## src/rtl/gonso_sched_pkg.sv

```systemverilog
// Shared types and constants for the two-requester gonso datapath scheduler.
// The tag carries the requester id alongside each operation in flight.
package gonso_sched_pkg;

  localparam int DW_DEF  = 20;
  localparam int LAT_DEF = 2;

  typedef logic [0:0] req_id_t;

  localparam req_id_t REQ0 = 1'b0;
  localparam req_id_t REQ1 = 1'b1;

  // Pointer value after reset: req0 wins the first contention.
  localparam req_id_t RR_LAST_RST = REQ1;

  typedef struct packed {
    logic    valid;
    req_id_t id;
  } tag_t;

  localparam tag_t TAG_IDLE = '{valid: 1'b0, id: REQ0};

  function automatic logic tag_hit(input tag_t t, input req_id_t n);
    return t.valid && (t.id == n);
  endfunction

endpackage

```

## src/rtl/gonso_sched_arb.sv

```systemverilog
// Two-way arbiter with fixed priority or round-robin selection.
// Grants are combinational; the last-grant pointer moves only on a handshake.
module gonso_sched_arb
  import gonso_sched_pkg::*;
(
  input  logic clk,
  input  logic rst,
  input  logic enable,
  input  logic cfg_rr,
  input  logic req0_valid,
  input  logic req1_valid,
  output logic gnt0,
  output logic gnt1
);

  req_id_t last_q, last_d;
  logic    pick0, pick1;
  logic    allow;

  always_comb begin
    pick0 = 1'b0;
    pick1 = 1'b0;
    if (req0_valid && req1_valid) begin
      if (!cfg_rr || (last_q == REQ1)) begin
        pick0 = 1'b1;
      end else begin
        pick1 = 1'b1;
      end
    end else begin
      pick0 = req0_valid;
      pick1 = req1_valid;
    end
  end

  always_comb begin
    allow = enable && !rst;
    gnt0  = allow && pick0;
    gnt1  = allow && pick1;
  end

  // A grant always coincides with valid, so a grant is a completed handshake.
  always_comb begin
    last_d = last_q;
    if (gnt0) begin
      last_d = REQ0;
    end else if (gnt1) begin
      last_d = REQ1;
    end
  end

  always_ff @(posedge clk or posedge rst) begin
    if (rst) begin
      last_q <= RR_LAST_RST;
    end else begin
      last_q <= last_d;
    end
  end

endmodule

```

## src/rtl/gonso_sched.sv

```systemverilog
// Issues operands from two requesters into the shared datapath and steers
// each result back to its issuer using a fixed-depth tag pipeline.
module gonso_sched
  import gonso_sched_pkg::*;
#(
  parameter int DW  = DW_DEF,
  parameter int LAT = LAT_DEF
) (
  input  logic          clk,
  input  logic          rst,
  input  logic          enable,
  input  logic          cfg_rr,
  input  logic          req0_valid,
  output logic          req0_ready,
  input  logic [DW-1:0] req0_data,
  input  logic          req1_valid,
  output logic          req1_ready,
  input  logic [DW-1:0] req1_data,
  output logic          rsp0_valid,
  output logic [DW-1:0] rsp0_data,
  output logic          rsp1_valid,
  output logic [DW-1:0] rsp1_data,
  output logic [DW-1:0] dp_input,
  input  logic [DW-1:0] dp_output,
  output logic          busy,
  output logic [15:0]   done_cnt0,
  output logic [15:0]   done_cnt1
);

  logic gnt0, gnt1;
  logic issue0, issue1;

  gonso_sched_arb u_arb (
    .clk        (clk),
    .rst        (rst),
    .enable     (enable),
    .cfg_rr     (cfg_rr),
    .req0_valid (req0_valid),
    .req1_valid (req1_valid),
    .gnt0       (gnt0),
    .gnt1       (gnt1)
  );

  assign req0_ready = gnt0;
  assign req1_ready = gnt1;
  assign issue0     = req0_valid && gnt0;
  assign issue1     = req1_valid && gnt1;

  tag_t          tag_q [LAT];
  tag_t          tag_d [LAT];
  logic [DW-1:0] dp_input_q, dp_input_d;
  logic          rsp0_valid_q, rsp0_valid_d;
  logic          rsp1_valid_q, rsp1_valid_d;
  logic [DW-1:0] rsp0_data_q, rsp0_data_d;
  logic [DW-1:0] rsp1_data_q, rsp1_data_d;
  logic [15:0]   cnt0_q, cnt0_d;
  logic [15:0]   cnt1_q, cnt1_d;
  logic          retire0, retire1;
  logic          busy_c;

  always_comb begin
    tag_d[0]   = TAG_IDLE;
    dp_input_d = dp_input_q;
    if (issue0) begin
      tag_d[0]   = '{valid: 1'b1, id: REQ0};
      dp_input_d = req0_data;
    end else if (issue1) begin
      tag_d[0]   = '{valid: 1'b1, id: REQ1};
      dp_input_d = req1_data;
    end
    for (int i = 1; i < LAT; i++) begin
      tag_d[i] = tag_q[i-1];
    end
  end

  // The oldest stage lines up with the datapath result for that issue.
  always_comb begin
    retire0      = tag_hit(tag_q[LAT-1], REQ0);
    retire1      = tag_hit(tag_q[LAT-1], REQ1);
    rsp0_valid_d = retire0;
    rsp1_valid_d = retire1;
    rsp0_data_d  = retire0 ? dp_output : rsp0_data_q;
    rsp1_data_d  = retire1 ? dp_output : rsp1_data_q;
    cnt0_d       = cnt0_q + {15'd0, retire0};
    cnt1_d       = cnt1_q + {15'd0, retire1};
  end

  always_comb begin
    busy_c = 1'b0;
    for (int i = 0; i < LAT; i++) begin
      busy_c = busy_c | tag_q[i].valid;
    end
  end

  always_ff @(posedge clk or posedge rst) begin
    if (rst) begin
      for (int i = 0; i < LAT; i++) begin
        tag_q[i] <= TAG_IDLE;
      end
      dp_input_q   <= '0;
      rsp0_valid_q <= 1'b0;
      rsp1_valid_q <= 1'b0;
      rsp0_data_q  <= '0;
      rsp1_data_q  <= '0;
      cnt0_q       <= '0;
      cnt1_q       <= '0;
    end else begin
      for (int i = 0; i < LAT; i++) begin
        tag_q[i] <= tag_d[i];
      end
      dp_input_q   <= dp_input_d;
      rsp0_valid_q <= rsp0_valid_d;
      rsp1_valid_q <= rsp1_valid_d;
      rsp0_data_q  <= rsp0_data_d;
      rsp1_data_q  <= rsp1_data_d;
      cnt0_q       <= cnt0_d;
      cnt1_q       <= cnt1_d;
    end
  end

  assign dp_input   = dp_input_q;
  assign rsp0_valid = rsp0_valid_q;
  assign rsp1_valid = rsp1_valid_q;
  assign rsp0_data  = rsp0_data_q;
  assign rsp1_data  = rsp1_data_q;
  assign busy       = busy_c;
  assign done_cnt0  = cnt0_q;
  assign done_cnt1  = cnt1_q;

endmodule
```

## config.mk

```make
export PLATFORM = asap7
export DESIGN_NAME = gonso_sched
export DESIGN_NICKNAME = d
export VERILOG_FILES = /design/src/rtl/gonso_sched_pkg.sv /design/src/rtl/gonso_sched_arb.sv /design/src/rtl/gonso_sched.sv
export SDC_FILE = /design/constraint.sdc
export NUM_CORES = 1
export LEC_CHECK = 0
export BUFFER_PORTS_ARGS = -buffer_cell BUFx2_ASAP7_75t_R
export CORE_ASPECT_RATIO = 1.5
export CORE_MARGIN = 1
export CORE_UTILIZATION = 47
export CORNER = TC
export DETAILED_ROUTE_END_ITERATION = 10
export PLACE_DENSITY_LB_ADDON = 0.2
export SLEW_MARGIN = 10
export SYNTH_ARGS = -nofsm -noshare
export SYNTH_HDL_FRONTEND = slang
export SYNTH_SLANG_ARGS = --single-unit
```

## constraint.sdc

```tcl
# times in ps, capacitances in fF
create_clock -name clk -period 910 [get_ports clk]
set_input_delay 182 -clock clk [delete_from_list [all_inputs] [get_ports clk]]
set_output_delay 182 -clock clk [all_outputs]
set_load 1 [all_outputs]
```

## asap7_excerpts/config.mk

```make
# Excerpt of asap7/config.mk
# A value set with ?= is a default, which the design's own settings replace.
export DONT_USE_CELLS          = *x1p*_ASAP7* *xp*_ASAP7*
export DONT_USE_CELLS          += SDF* ICG*
export IO_PLACER_H             ?= M4
export IO_PLACER_V             ?= M5
export MIN_ROUTING_LAYER       ?= M2
export MIN_CLK_ROUTING_LAYER   ?= M4
export MAX_ROUTING_LAYER       ?= M7
```

## asap7_excerpts/tech.lef

```lef
# Excerpt of asap7/lef/asap7_tech_1x_201209.lef
LAYER M2
  TYPE ROUTING ;
  DIRECTION HORIZONTAL ;
  WIDTH 0.018 ;
  PITCH 0.045 0.036 ;
END M2
LAYER M3
  TYPE ROUTING ;
  DIRECTION VERTICAL ;
  PITCH 0.036 ;
  WIDTH 0.018 ;
END M3
LAYER M4
  TYPE ROUTING ;
  DIRECTION HORIZONTAL ;
  PITCH 0.048 ;
  WIDTH 0.024 ;
END M4
LAYER M5
  TYPE ROUTING ;
  DIRECTION VERTICAL ;
  PITCH 0.048 ;
  WIDTH 0.024 ;
END M5
LAYER M6
  TYPE ROUTING ;
  DIRECTION HORIZONTAL ;
  PITCH 0.064 ;
  WIDTH 0.032 ;
END M6
LAYER M7
  TYPE ROUTING ;
  DIRECTION VERTICAL ;
  PITCH 0.064 ;
  WIDTH 0.032 ;
  TYPE ROUTING ;
  DIRECTION VERTICAL ;
END M7
# Excerpt of asap7/lef/asap7sc7p5t_28_R_1x_220121a.lef
SITE asap7sc7p5t
  CLASS CORE ;
  SIZE 0.054 BY 0.270 ;
END asap7sc7p5t
```

## asap7_excerpts/setRC.tcl

```tcl
# Excerpt of asap7/setRC.tcl
# Resistance in kohm and capacitance in fF, per um of wire. Final timing uses extracted values instead.
set_layer_rc -layer M2 -resistance 4.62311E-02 -capacitance 1.84542E-01
set_layer_rc -layer M3 -resistance 3.63251E-02 -capacitance 1.53955E-01
set_layer_rc -layer M4 -resistance 2.03083E-02 -capacitance 1.89434E-01
set_layer_rc -layer M5 -resistance 1.93005E-02 -capacitance 1.71593E-01
set_layer_rc -layer M6 -resistance 1.18619E-02 -capacitance 1.76146E-01
set_layer_rc -layer M7 -resistance 1.25311E-02 -capacitance 1.47030E-01
set_wire_rc -signal -resistance 3.23151E-02 -capacitance 1.73323E-01
set_wire_rc -clock -resistance 5.13971E-02 -capacitance 1.44549E-01
```

## asap7_excerpts/cells.lib

```liberty
/* An excerpt, not the whole library; the values are those that the flow read. It holds, for a
   selection of cell families, the type with the most instances after synthesis of run 1. Some cells
   of the worst setup path after layout of run 1 are included. Delay tables are given for some arcs
   of that path, cut to the rows and columns near its slews and loads. All files have the units and
   conditions of the first. Everything else is left out. */
/* asap7/lib/NLDM/asap7sc7p5t_INVBUF_RVT_TT_nldm_220122.lib.gz */
library (asap7sc7p5t_INVBUF_RVT_TT_nldm_211120) {
  delay_model : table_lookup;
  capacitive_load_unit (1,ff);
  leakage_power_unit : "1pW";
  time_unit : "1ps";
  voltage_unit : "1V";
  input_threshold_pct_fall : 50;
  input_threshold_pct_rise : 50;
  nom_temperature : 25;
  nom_voltage : 0.7;
  output_threshold_pct_fall : 50;
  output_threshold_pct_rise : 50;
  slew_lower_threshold_pct_fall : 10;
  slew_lower_threshold_pct_rise : 10;
  slew_upper_threshold_pct_fall : 90;
  slew_upper_threshold_pct_rise : 90;
  operating_conditions (PVT_0P7V_25C) {
    process : 1;
    temperature : 25;
    voltage : 0.7;
  }
  lu_table_template (delay_template_7x7_x1) {
    variable_1 : input_net_transition;
    variable_2 : total_output_net_capacitance;
  }
  cell (BUFx2_ASAP7_75t_R) {
    area : 0.0729;
    pin (Y) {
      direction : output;
      function : "A";
      timing () {
        related_pin : "A";
        timing_sense : positive_unate;
        timing_type : combinational;
        cell_rise (delay_template_7x7_x1) {
          index_1 ("10, 20, 40");
          index_2 ("1.44, 2.88, 5.76");
          values ( \
            "18.9382, 22.2233, 28.3809", \
            "22.2077, 25.515, 31.5351", \
            "27.6291, 31.04, 37.1229" \
          );
        }
        cell_fall (delay_template_7x7_x1) {
          index_1 ("5, 10");
          index_2 ("1.44, 2.88, 5.76");
          values ( \
            "18.469, 21.5177, 26.7805", \
            "20.1543, 23.2247, 28.4881" \
          );
        }
      }
    }
    pin (A) {
      direction : input;
      capacitance : 0.534279;
      rise_capacitance : 0.534279;
      fall_capacitance : 0.53423;
    }
  }
  cell (INVx1_ASAP7_75t_R) {
    area : 0.04374;
    leakage_power () {
      value : 51.1588;
    }
    pin (Y) {
      direction : output;
      function : "!A";
      timing () {
        related_pin : "A";
        timing_sense : negative_unate;
        timing_type : combinational;
        cell_rise (delay_template_7x7_x1) {
          index_1 ("80, 160, 320");
          index_2 ("0.72, 1.44");
          values ( \
            "21.0838, 28.1233", \
            "28.5652, 38.3047", \
            "38.8422, 52.0426" \
          );
        }
      }
    }
    pin (A) {
      direction : input;
      capacitance : 0.619928;
      rise_capacitance : 0.619928;
      fall_capacitance : 0.619647;
    }
  }
}
/* asap7/lib/NLDM/asap7sc7p5t_OA_RVT_TT_nldm_211120.lib.gz */
library (asap7sc7p5t_OA_RVT_TT_nldm_211120) {
  cell (OA21x2_ASAP7_75t_R) {
    area : 0.10206;
    leakage_power () {
      value : 177.822;
    }
    pin (Y) {
      direction : output;
      function : "(A1 * B) + (A2 * B)";
    }
    pin (A1) {
      direction : input;
      capacitance : 0.554684;
      rise_capacitance : 0.547145;
      fall_capacitance : 0.554684;
    }
    pin (A2) {
      direction : input;
      capacitance : 0.584891;
      rise_capacitance : 0.583924;
      fall_capacitance : 0.584891;
    }
    pin (B) {
      direction : input;
      capacitance : 0.572654;
      rise_capacitance : 0.572654;
      fall_capacitance : 0.565111;
    }
  }
}
/* asap7/lib/NLDM/asap7sc7p5t_SEQ_RVT_TT_nldm_220123.lib */
library (asap7sc7p5t_SEQ_RVT_TT_nldm_220123) {
  cell (DFFASRHQNx1_ASAP7_75t_R) {
    area : 0.37908;
    leakage_power () {
      value : 288.555;
    }
    pin (QN) {
      direction : output;
      function : "IQN";
    }
    pin (CLK) {
      direction : input;
      capacitance : 0.462899;
      rise_capacitance : 0.462899;
      fall_capacitance : 0.461096;
    }
    pin (D) {
      direction : input;
      capacitance : 0.561679;
      rise_capacitance : 0.561679;
      fall_capacitance : 0.558755;
    }
    pin (RESETN) {
      direction : input;
      capacitance : 0.73979;
      rise_capacitance : 0.73979;
      fall_capacitance : 0.737324;
    }
    pin (SETN) {
      direction : input;
      capacitance : 1.07945;
      rise_capacitance : 1.07724;
      fall_capacitance : 1.07945;
    }
    ff (IQN,IQNN) {
      clear : "!SETN";
      clocked_on : "CLK";
      next_state : "!D";
      preset : "!RESETN";
    }
  }
}
/* asap7/lib/NLDM/asap7sc7p5t_SIMPLE_RVT_TT_nldm_211120.lib.gz */
library (asap7sc7p5t_SIMPLE_RVT_TT_nldm_211120) {
  lu_table_template (delay_template_7x7_x1) {
    variable_1 : input_net_transition;
    variable_2 : total_output_net_capacitance;
  }
  cell (AND3x1_ASAP7_75t_R) {
    area : 0.08748;
    pin (Y) {
      direction : output;
      function : "(A * B * C)";
      timing () {
        related_pin : "C";
        timing_sense : positive_unate;
        timing_type : combinational;
        cell_fall (delay_template_7x7_x1) {
          index_1 ("5, 10");
          index_2 ("0.72, 1.44");
          values ( \
            "15.2217, 17.9227", \
            "17.0598, 19.7513" \
          );
        }
      }
    }
    pin (A) {
      direction : input;
      capacitance : 0.589755;
      rise_capacitance : 0.589102;
      fall_capacitance : 0.589755;
    }
    pin (B) {
      direction : input;
      capacitance : 0.553015;
      rise_capacitance : 0.553015;
      fall_capacitance : 0.541101;
    }
    pin (C) {
      direction : input;
      capacitance : 0.55229;
      rise_capacitance : 0.55229;
      fall_capacitance : 0.539277;
    }
  }
  cell (OR3x1_ASAP7_75t_R) {
    area : 0.08748;
    leakage_power () {
      value : 98.7865;
    }
    pin (Y) {
      direction : output;
      function : "(A) + (B) + (C)";
    }
    pin (A) {
      direction : input;
      capacitance : 0.591509;
      rise_capacitance : 0.591509;
      fall_capacitance : 0.589412;
    }
    pin (B) {
      direction : input;
      capacitance : 0.553062;
      rise_capacitance : 0.541743;
      fall_capacitance : 0.553062;
    }
    pin (C) {
      direction : input;
      capacitance : 0.553348;
      rise_capacitance : 0.540973;
      fall_capacitance : 0.553348;
    }
  }
  cell (OR4x1_ASAP7_75t_R) {
    area : 0.10206;
    pin (Y) {
      direction : output;
      function : "(A) + (B) + (C) + (D)";
      timing () {
        related_pin : "D";
        timing_sense : positive_unate;
        timing_type : combinational;
        cell_fall (delay_template_7x7_x1) {
          index_1 ("5, 10");
          index_2 ("5.76, 11.52, 23.04");
          values ( \
            "58.3922, 78.1093, 115.792", \
            "59.393, 79.099, 116.809" \
          );
        }
      }
    }
    pin (A) {
      direction : input;
      capacitance : 0.596175;
      rise_capacitance : 0.596175;
      fall_capacitance : 0.592498;
    }
    pin (B) {
      direction : input;
      capacitance : 0.551855;
      rise_capacitance : 0.541074;
      fall_capacitance : 0.551855;
    }
    pin (C) {
      direction : input;
      capacitance : 0.547777;
      rise_capacitance : 0.537029;
      fall_capacitance : 0.547777;
    }
    pin (D) {
      direction : input;
      capacitance : 0.567232;
      rise_capacitance : 0.554792;
      fall_capacitance : 0.567232;
    }
  }
  cell (XNOR2x2_ASAP7_75t_R) {
    area : 0.16038;
    leakage_power () {
      value : 236.537;
    }
    pin (Y) {
      direction : output;
      function : "(A * B) + (!A * !B)";
    }
    pin (A) {
      direction : input;
      capacitance : 0.972655;
      rise_capacitance : 0.968393;
      fall_capacitance : 0.972655;
    }
    pin (B) {
      direction : input;
      capacitance : 0.940348;
      rise_capacitance : 0.940348;
      fall_capacitance : 0.83577;
    }
  }
}
```

Use of the excerpt's cells after synthesis of run 1 --
Cells by type:
- INVx1 | number 104, area 4.549 um2
- DFFASRHQNx1 | number 99, area 37.529 um2
- OR3x1 | number 52, area 4.549 um2
- OA21x2 | number 41, area 4.184 um2
- XNOR2x2 | number 27, area 4.330 um2
- BUFx2 | number 24, area 1.750 um2
- OR4x1 | number 11, area 1.123 um2
- AND3x1 | number 2, area 0.175 um2
- other types (10) | number 106, area 12.291 um2
- all cells | number 466, area 70.480 um2

Slew, load and delay along the final worst setup path of run 1 --
Extracted parasitics: loads include the wires, and delays are computed at the effective capacitance, not at the whole load.
Start of the path: path type input -> output, input arrival 182.0 ps
Arc by arc:
- BUFx2 | pins A -> Y, transitions fall -> fall, wire delay to the input 0.0 ps, input transition 0.1 ps, load 1.37 fF, arc delay 16.6 ps, arrival at the output 198.7 ps
- AND3x1 | pins C -> Y, transitions fall -> fall, wire delay to the input 0.1 ps, input transition 9.4 ps, load 0.73 fF, arc delay 16.8 ps, arrival at the output 215.6 ps
- OR4x1 | pins D -> Y, transitions fall -> fall, wire delay to the input 0.1 ps, input transition 8.9 ps, load 14.36 fF, arc delay 87.3 ps, arrival at the output 302.9 ps
- INVx1 | pins A -> Y, transitions fall -> rise, wire delay to the input 1.2 ps, input transition 110.1 ps, load 1.22 fF, arc delay 29.5 ps, arrival at the output 333.6 ps
- BUFx2 | pins A -> Y, transitions rise -> rise, wire delay to the input 0.1 ps, input transition 34.6 ps, load 1.12 fF, arc delay 25.4 ps, arrival at the output 359.0 ps
End of the path: arrival time 359.1 ps, required time 728.0 ps, path slack 368.9 ps

==> key figures, run 1 <==
STA
  – Unrepaired setup endpoints after global routing: false
  – Final Setup Violations: 0
  – Max Clk Rate: 1848 MHz
  – TNS Setup: 0 ps
  – Final worst path period share: 59.46%
  – Worst Skew: between 4 and 5 ps
  – Max Slew Vio Count: 0
  – Endpoints failing hold: 0
  – Max_slew headroom: 38.61%
  – Fin crit period: 541.1 ps
  – Worst slew pin tran: 196.5 ps

Pwr
  – Power per cell area: 3584 nW/um2
  – LEAKAGE: 61.83 nW
  – VDD IR max: 1366 uV

Placement
  – Area post-placement: 88.41 um2
  – DP HPWL: roughly 1100 um
  – Dpl cells: 816
  – Routability Congestion: roughly 0.54
  – Port Buffers: 162

Final layout
  – Design area: 90.12 um2
  – FF/Latch Area: 37.53 um2
  – Final nets: 783
  – Total of fill cells in the finished design: 829
  – Multi-input gate area: 26.61 um2
  – Share of cells above drive strength 1: 44.46%
  – Final Non-Filler Cells: about 830
  – Area grow syn2layout: 27.86%
  – Antenna diode count: 0

Routing
  – DR iter-0 viols: slightly above 90
  – WL/cell: 1.744 um
  – DRT Wirelength: 1451 um
  – # DRC: 0
  – Vias per cell: 5.929
  – Detailed Routing Iterations Pass 1: 4
  – Routed via count: 4933
  – Antenna viol nets, final: 0

Critical path
  – Crit path top cell by count: BUFx2
  – CP Launch Type: primary input
  – Endpoint class of the critical path: output port
  – Setup CP Type: in -> out
  – Crit-path cells: BUFx2 > AND3x1 > OR4x1 > INVx1 > BUFx2
  – Crit path arrival time: 359 ps
  – Critical Path RT: 728 ps
  – Worst path slowest cell: OR4x1
  – CP Max Fanout: 22
  – Critical path's largest stage delay: 87 ps

Hold path
  – Worst hold path class: reg -> reg

Global route
  – First-pass GRT wire length: 2334 um
  – Vias in the first global route: 4821
  – Total grt overflow: 0
  – Largest net degree at the start of global routing: 65
  – Total GRT Usage: 8.747%

Floorplanning
  – I/O Pins: 163
  – Rows: 55
  – Area of the die: 203.9 um2
  – Die span in x: 12.00 um
  – Core Area: 147.6 um2
  – Initial Util: 47.77%
  – Die Y: 17.00 um

Clock tree
  – Reg clk slew, reported paths: 29 ps
  – CTS Buf Count: 9
  – H-tree Lvls: 3
  – Worst skew pair latency: 66 ps
  – CTS tree: done
  – Root Buffer Master: BUFx4
  – CTS-repair resized insts: 0
  – Hold buffer count at CTS: 0
  – Clock buffer depth: 2
  – Clock sinks: 99
  – Postcts setup bufs: 0

Synthesis
  – Netlist Area Pre-Place: 70.48 um2
  – Yosys cell types: 18
  – Synth Register Bits: 99
  – Mean Syn Cell Area: roughly 0.15 um2
  – Register area share after synthesis: 53.25%
  – Syn Inst Count: 466
  – Syn. warnings: 1

Job
  – Number of max-cap violations: 0

Outcome
  – Outcome: finished clean
worst max-delay path, delay by kind of cell:
family	cells	cell delay, ps
and+or+nand+nor	2	104
buffers and inverters	3	71
where the power goes:
group	switching (mW)	internal [mW]	total, mW
combinational	0.0459	0.0558	0.102
sequential	0.0142	0.135	0.149
clock	0.0456	0.0263	0.0720
per-layer routing:
layer | track usage, % | up-vias | routed length, um
M1 | - | 1859 | -
M2 | 18.00 | 2664 | 498
M3 | 18.12 | 311 | 734
M4 | 3.600 | 99 | 137
M5 | 3.239 | 0 | 80
M6 | 0 | 0 | 0
M7 | 0 | - | 0
sequential cells by signal (all words and copies together) (netlist names):
| signal | count |
|---|---|
| rsp0_valid | 1 |
| u_arb.last_q | 1 |
| dp_input | 20 |
| done_cnt0 | 16 |
| rsp1_valid | 1 |
| tag_d | 2 |
| rsp1_data | 20 |
| tag_q | 2 |
| rsp0_data | 20 |
| done_cnt1 | 16 |
metrics by stage:
step / setup WS (ps) / utilization [%] / total power, mW / hold slack (ps)
finish: 368.9 / 61.08 / 0.3230 / 46.64
global route: 359.7 / 61.08 / 0.3349 / 49.36
CTS: 367.1 / 61.08 / 0.3256 / 47.29
detailed placement: 367.5 / 59.92 / 0.2551 / 48.84
global placement: 370.0 / 59.92 / 0.2541 / 47.97
floorplan: 81.52 / - / 0.2163 / 46.63
final timing paths:
| path | cells after the start | from | end | slack, ps |
|---|---|---|---|---|
| max reg2reg | 4 | tag_q[0] | done_cnt0[11] | 462 |
| min | 1 | tag_d[0] | tag_q[0] | 47 |
| min reg2reg | 1 | tag_d[0] | tag_q[0] | 47 |
| max in group asynchronous | 3 | rst | done_cnt0[13] | 621 |
| max | 5 | req1_valid | req0_ready | 369 |
| min in group asynchronous | 2 | rst | dp_input[5] | 137 |
cell usage after synthesis (all sizes together):
| library cell | count | area, um2 |
|---|---|---|
| DFFASRHQN | 99 | 37.53 |
| INV | 104 | 4.549 |
| OR2 | 25 | 2.187 |
| NAND2 | 1 | 0.08748 |
| XNOR2 | 28 | 4.505 |
| OR5 | 8 | 0.9331 |
| AND2 | 25 | 2.187 |
| OAI21 | 4 | 0.4666 |
| OR3 | 52 | 4.549 |
| TIEHI | 1 | 0.04374 |
| AND3 | 2 | 0.1750 |
| NOR2 | 20 | 1.750 |
| BUF | 24 | 1.750 |
| OA21 | 41 | 4.184 |
| AO21 | 1 | 0.08748 |
| OA31 | 20 | 4.374 |
| OR4 | 11 | 1.123 |
placed cells by master (no fill, tap or decap), drive strengths merged:
cell and count:
XNOR2 28, OA31 20, TIEHI 99, AND2 25, OR5 8, BUF 176
AO21 1, OR3 52, OAI21 4, INV 110, AND3 2, OR4 11
NAND2 1, DFFASRHQN 99, NOR2 20, OR2 25, OA21 41
layout make-up:
type                            count  share of cell area (%)
Clock inverter                      6                  0.6471
Clock buffer                       10                   1.246
Multi-Input combinational cell    238                   29.53
Sequential cell                    99                   41.64
Tap cell                          110                   3.559
Timing Repair Buffer              166                   13.49
Inverter                          104                   5.080
Tie cell                           99                   4.805
logic make-up after synthesis:
family	count (synthesis)	synth area share [%]
AO/OA/AOI/OAI	66	12.93
buffers and inverters	128	8.937
other	1	0.06206
XOR/XNOR	28	6.392
flip-flops	99	53.25
AND/OR/NAND/NOR	144	18.43
No activity file was read; power rests on OpenSTA's default activity.
==> run 2, diff against run 1 <==
==> constraint.sdc (replaced) <==
# times in ps, capacitances in fF
create_clock -name clk -period 520 [get_ports clk]
set_input_delay 104 -clock clk [delete_from_list [all_inputs] [get_ports clk]]
set_output_delay 104 -clock clk [all_outputs]
set_load 1 [all_outputs]
==> key figures, run 2 (same netlist as run 1, synthesis figures left out) <==
Outcome
  – Outcome: finished clean (unchanged)

Pwr
  – Combinational share of power: 32.0% (was 31.5%)
  – VDD IR max: 2149 uV (was 1366 uV)
  – Sw Ratio: 33.20% (was 32.72%)
  – LEAKAGE: 61.88 nW (was 61.83 nW)
  – Reg power frac: 46.7% (was 46.2%)
  – Psw: 0.1852 mW (was 0.1057 mW)
  – Power per cell area: 6177 nW/um2 (was 3584 nW/um2)
  – Pint: 0.3727 mW (was 0.2172 mW)
  – Power share of the clock group: 21.3% (was 22.3%)

Final layout
  – Most common cell after layout, fill and taps aside: BUFx2 (unchanged)
  – Antenna diode count: 0 (unchanged)
  – Share of cells above drive strength 1: 44.61% (was 44.46%)
  – Area grow syn2layout: 28.17% (was 27.86%)
  – FF/Latch Area: 37.53 um2 (unchanged)
  – Total of fill cells in the finished design: 810 (was 829)
  – Most frequent cells in the layout: 162 x BUFx2, 103 x INVx1, 99 x DFFASRHQNx1, 99 x TIEHIx1, 52 x OR3x1 (unchanged)
  – Final nets: 785 (was 783)
  – Multi-input gate area: 26.61 um2 (unchanged)

STA
  – Max Clk Rate: 2636 MHz
  – Final worst path period share: 72.96%
  – Max_slew headroom: 19.60% (was 38.61%)
  – Max Slew Vio Count: 0 (unchanged)
  – TNS Setup: 0 ps (unchanged)
  – Final Setup Violations: 0 (unchanged)
  – Unrepaired setup endpoints after global routing: false (unchanged)
  – Endpoints failing hold: 0 (unchanged)
  – Fin crit period: 379.4 ps
  – Worst Skew: 5.771 ps (was 4.036 ps)
  – Min Hold Slack: 45.83 ps (was 46.64 ps)
  – Worst slew pin tran: 257.3 ps (was 196.5 ps)

Clock tree
  – CTS tree: done (unchanged)
  – Clock sinks: 99 (unchanged)
  – CTS-repair resized insts: 0 (unchanged)
  – CTS Buf Count: 9 (unchanged)
  – Worst skew pair latency: 67 ps (was 66 ps)
  – Postcts setup bufs: 0 (unchanged)
  – Hold buffer count at CTS: 0 (unchanged)
  – Clock buffer depth: 2 (unchanged)
  – H-tree Lvls: 3 (unchanged)
  – Root Buffer Master: BUFx4 (unchanged)
  – Reg clk slew, reported paths: 31 ps (was 29 ps)

Floorplanning
  – Core Area: 147.6 um2 (unchanged)
  – Die Y: 17.00 um (unchanged)
  – I/O Pins: 163 (unchanged)
  – Area of the die: 203.9 um2 (unchanged)
  – Rows: 55 (unchanged)
  – Initial Util: 47.77% (unchanged)
  – Die span in x: 12.00 um (unchanged)

Critical path
  – Critical Path RT: 416 ps (was 728 ps)
  – Top Family by Delay on Critical Path: buffers and inverters (was simple AND/OR/NAND/NOR gates)
  – Endpoint class of the critical path: output port (unchanged)
  – CP Launch Type: flip-flop (was primary input)
  – CP Max Fanout: 22 (unchanged)
  – R2R setup slack: 153 ps (was 462 ps)
  – Worst r2r dst: done_cnt0[15] (was done_cnt0[11])
  – Crit-path cells: AND3x1 > OR4x1 > BUFx3 > INVx1 > BUFx2 (was BUFx2 > AND3x1 > OR4x1 > INVx1 > BUFx2)
  – CP endpoint: req0_ready (unchanged)
  – Worst path depth: 5 (unchanged)
  – Critical path's largest stage delay: 71 ps (was 87 ps)
  – Bufs and invs on worst path: 3 (unchanged)
  – Critical Path Start: u_arb.last_q (was req1_valid)
  – Setup CP Type: reg -> out (was in -> out)
  – Crit path arrival time: 275 ps (was 359 ps)
  – R2R depth: 4 (unchanged)
  – FF-to-FF Start: tag_q[0] (unchanged)
  – Worst path slowest cell: DFFASRHQNx1 (was OR4x1)

Routing
  – # DRC: 0 (unchanged)
  – WL/cell: 1.741 um (was 1.744 um)
  – DRT Wirelength: 1452 um (was 1451 um)
  – Vias per cell: 5.885 (was 5.929)
  – Detailed Routing Iterations Pass 1: 3 (was 4)
  – Routed via count: 4908 (was 4933)
  – DR iter-0 viols: 88 (was 93)
  – Antenna viol nets, final: 0 (unchanged)

Global route
  – First-pass GRT wire length: 2339 um (was 2334 um)
  – Total GRT Usage: 8.743% (was 8.747%)
  – Largest net degree at the start of global routing: 69 (was 65)
  – Vias in the first global route: 4850 (was 4821)
  – Total grt overflow: 0 (unchanged)

Placement
  – Port Buffers: 162 (unchanged)
  – Routability Congestion: 0.5357 (was 0.5419)
  – DP HPWL: 1102 um (was 1105 um)

Hold path
  – Worst hold path class: reg -> reg (unchanged)

Job
  – Number of max-cap violations: 0 (unchanged)
## run 2: routing by layer
layer  track usage (%)  part of all wire [%]  routed length (um)  vias up
M1                   -                     -                   -     1864
M2               17.51                    34                 499     2639
M3               18.64                    51                 743      317
M4               4.024                    10                 147       88
M5               2.596                   4.3                  62        0
M6                   0                     0                   0        0
M7                   0                     0                   0        -
## run 2: final cells by class
| type | count | share of cell area [%] |
|---|---|---|
| flip-flops and latches | 99 | 41.54 |
| multi-input cells | 238 | 29.45 |
| repair buffers | 168 | 13.65 |
| inverters | 104 | 5.068 |
| tie cells | 99 | 4.793 |
| well taps | 110 | 3.551 |
| clock buffers | 9 | 1.017 |
| clock inverters | 7 | 0.9199 |
## run 2: power by group through the flow
stage / clock network (mW) / registers [mW] / logic [mW]
CTS: 0.120 / 0.261 / 0.181
global route: 0.127 / 0.263 / 0.189
global placement: 0 / 0.266 / 0.178
floorplan: 0 / 0.260 / 0.118
detailed placement: 0 / 0.267 / 0.180
finish: 0.119 / 0.261 / 0.179
## run 2: worst min-delay path by stage
stage	start	end	cells after the start
floorplan	tag_d[0]	tag_q[0]	1
global placement	tag_d[0]	tag_q[0]	1
global route	tag_d[0]	tag_q[0]	1
finish	tag_d[0]	tag_q[0]	1
detailed placement	tag_d[0]	tag_q[0]	1
CTS	tag_d[0]	tag_q[0]	1
## run 2: per-stage QoR
stage / instance area [um2] / setup slack (ps) / instances / total power [mW] / util, %
2_1_floorplan: 74.78 / 17.49 / 564 / 0.3781 / -
3_3_place_gp: 88.59 / 158.7 / 818 / 0.4446 / 60.04
3_5_place_dp: 88.59 / 152.0 / 818 / 0.4466 / 60.04
4_1_cts: 90.34 / 138.9 / 834 / 0.5620 / 61.23
5_1_grt: 90.34 / 127.8 / 834 / 0.5795 / 61.23
6_report: 90.34 / 140.6 / 834 / 0.5580 / 61.23
==> run 3, diff against run 2 <==
==> constraint.sdc (replaced) <==
# times in ps, capacitances in fF
create_clock -name clk -period 330 [get_ports clk]
set_input_delay 66 -clock clk [delete_from_list [all_inputs] [get_ports clk]]
set_output_delay 66 -clock clk [all_outputs]
set_load 1 [all_outputs]
==> key figures, run 3 (same netlist as run 1, synthesis figures left out) <==
Floorplanning
  – Initial Util: 47.77% (unchanged)
  – Rows: 55 (unchanged)
  – Core Area: 147.6 um2 (unchanged)
  – Die span in x: 12.00 um (unchanged)
  – Die Y: 17.00 um (unchanged)
  – Area of the die: 203.9 um2 (unchanged)
  – I/O Pins: 163 (unchanged)

Clock tree
  – H-tree Lvls: 3 (unchanged)
  – Clock sinks: 99 (unchanged)
  – Postcts setup bufs: 0 (unchanged)
  – CTS tree: done (unchanged)
  – CTS-repair resized insts: 0 (unchanged)
  – Reg clk slew, reported paths: 33 ps (was 31 ps)
  – Clock buffer depth: 2 (unchanged)
  – Hold buffer count at CTS: 0 (unchanged)
  – Root Buffer Master: BUFx4 (unchanged)
  – CTS Buf Count: 9 (unchanged)
  – Worst skew pair latency: 69 ps (was 67 ps)

STA
  – Min Hold Slack: 33.34 ps (was 45.83 ps)
  – Max Slew Vio Count: 0 (unchanged)
  – Fin crit period: 308.6 ps
  – TNS Setup: 0 ps (unchanged)
  – Worst setup margin: 21.38 ps (was 140.6 ps)
  – Max Clk Rate: 3240 MHz
  – Worst slew pin tran: 188.1 ps (was 257.3 ps)
  – Endpoints failing hold: 0 (unchanged)
  – Final worst path period share: 93.52%
  – Final Setup Violations: 0 (unchanged)
  – Worst Skew: 7.368 ps (was 5.771 ps)
  – Unrepaired setup endpoints after global routing: false (unchanged)
  – Max_slew headroom: 41.22% (was 19.60%)

Critical path
  – Critical path's largest stage delay: 71 ps (about the same)
  – CP Launch Type: flip-flop (unchanged)
  – Endpoint class of the critical path: output port (unchanged)
  – Critical Path RT: 264 ps (was 416 ps)
  – Setup CP Type: reg -> out (unchanged)
  – Crit-path cells: AND3x1 > OR4x1 > INVx1 > BUFx2 (was AND3x1 > OR4x1 > BUFx3 > INVx1 > BUFx2)
  – Worst path slowest cell: DFFASRHQNx1 (unchanged)
  – CP Max Fanout: 3 (was 22)
  – Crit path arrival time: 243 ps (was 275 ps)
  – R2R setup slack: 33 ps (was 153 ps)

Final layout
  – Most frequent cells in the layout: 162 x BUFx2, 103 x INVx1, 99 x DFFASRHQNx1, 99 x TIEHIx1, 52 x OR3x1 (unchanged)
  – Multi-input gate area: 26.61 um2 (unchanged)
  – Share of cells above drive strength 1: 44.84% (was 44.61%)
  – Final Non-Filler Cells: 837 (was 834)
  – Most common cell after layout, fill and taps aside: BUFx2 (unchanged)
  – Final nets: 788 (was 785)
  – Area grow syn2layout: 30.06% (was 28.17%)
  – Design area: 91.66 um2 (was 90.34 um2)
  – FF/Latch Area: 37.53 um2 (unchanged)
  – Antenna diode count: 0 (unchanged)
  – Total of fill cells in the finished design: 797 (was 810)

Pwr
  – LEAKAGE: 63.22 nW (was 61.88 nW)
  – Power per cell area: 9913 nW/um2 (was 6177 nW/um2)
  – VDD IR max: 3400 uV (was 2149 uV)

Placement
  – DP HPWL: 1101 um (was 1102 um)
  – Area post-placement: 89.00 um2 (was 88.59 um2)
  – Pre-CTS setup slack: 40.28 ps (was 152.0 ps)
  – Dpl cells: 821 (was 818)
  – Port Buffers: 162 (unchanged)
  – Routability Congestion: 0.5388 (was 0.5357)

Job
  – Number of max-cap violations: 0 (unchanged)

Routing
  – DRT Wirelength: 1427 um (was 1452 um)
  – # DRC: 0 (unchanged)
  – Vias per cell: 5.826 (was 5.885)
  – DR iter-0 viols: 119 (was 88)
  – WL/cell: 1.705 um (was 1.741 um)
  – Routed via count: 4876 (was 4908)
  – Detailed Routing Iterations Pass 1: 3 (unchanged)
  – Antenna viol nets, final: 0 (unchanged)

Global route
  – First-pass GRT wire length: 2288 um (was 2339 um)
  – Largest net degree at the start of global routing: 100 (was 69)
  – Total grt overflow: 0 (unchanged)
  – Total GRT Usage: 8.619% (was 8.743%)
  – Vias in the first global route: 4749 (was 4850)

Outcome
  – Outcome: finished clean (unchanged)

Hold path
  – Worst hold path class: in -> reg (was reg -> reg)
[run 3: layout make-up]
class | count | share of cell area [%]
inverters | 104 | 5.026
well taps | 110 | 3.499
tie cells | 99 | 4.724
flip-flops and latches | 99 | 40.94
clock inverters | 6 | 1.686
multi-input cells | 238 | 29.03
repair buffers | 171 | 13.87
clock buffers | 10 | 1.225
[run 3: through the flow]
step                util (%)  power [mW]
detailed placement     60.32      0.7037
CTS                    62.12      0.9143
floorplan                  -      0.5955
global placement       60.32      0.7018
global route           62.12      0.9419
finish                 62.12      0.9087
[run 3: power breakdown]
group          internal [mW]  switching [mW]
sequential             0.372          0.0370
clock                 0.0772           0.139
combinational          0.155           0.128
total                  0.604           0.304
[run 3: per-layer routing]
layer,wire [um],GRT usage [%]
M4,145,3.523
M6,0,0
M5,66,2.978
M2,500,17.95
M3,715,17.86
M7,0,0
[run 3: worst paths after layout]
check                                   from       endpoint  depth (start not counted)
worst max-delay path            u_arb.last_q     req0_ready                          4
min in group asynchronous                rst   dp_input[18]                          3
worst min-delay path            req1_data[5]    dp_input[5]                          3
max in group asynchronous                rst   u_arb.last_q                          3
worst min register to register      tag_d[0]       tag_q[0]                          1
worst max register to register  done_cnt0[5]  done_cnt0[15]                          4
[run 3: critical path, delay by kind of cell, from the launching register on]
family,cells,cell delay [ps]
buffers and inverters,2,42
and+or+nand+nor,2,63
DFF,1,71
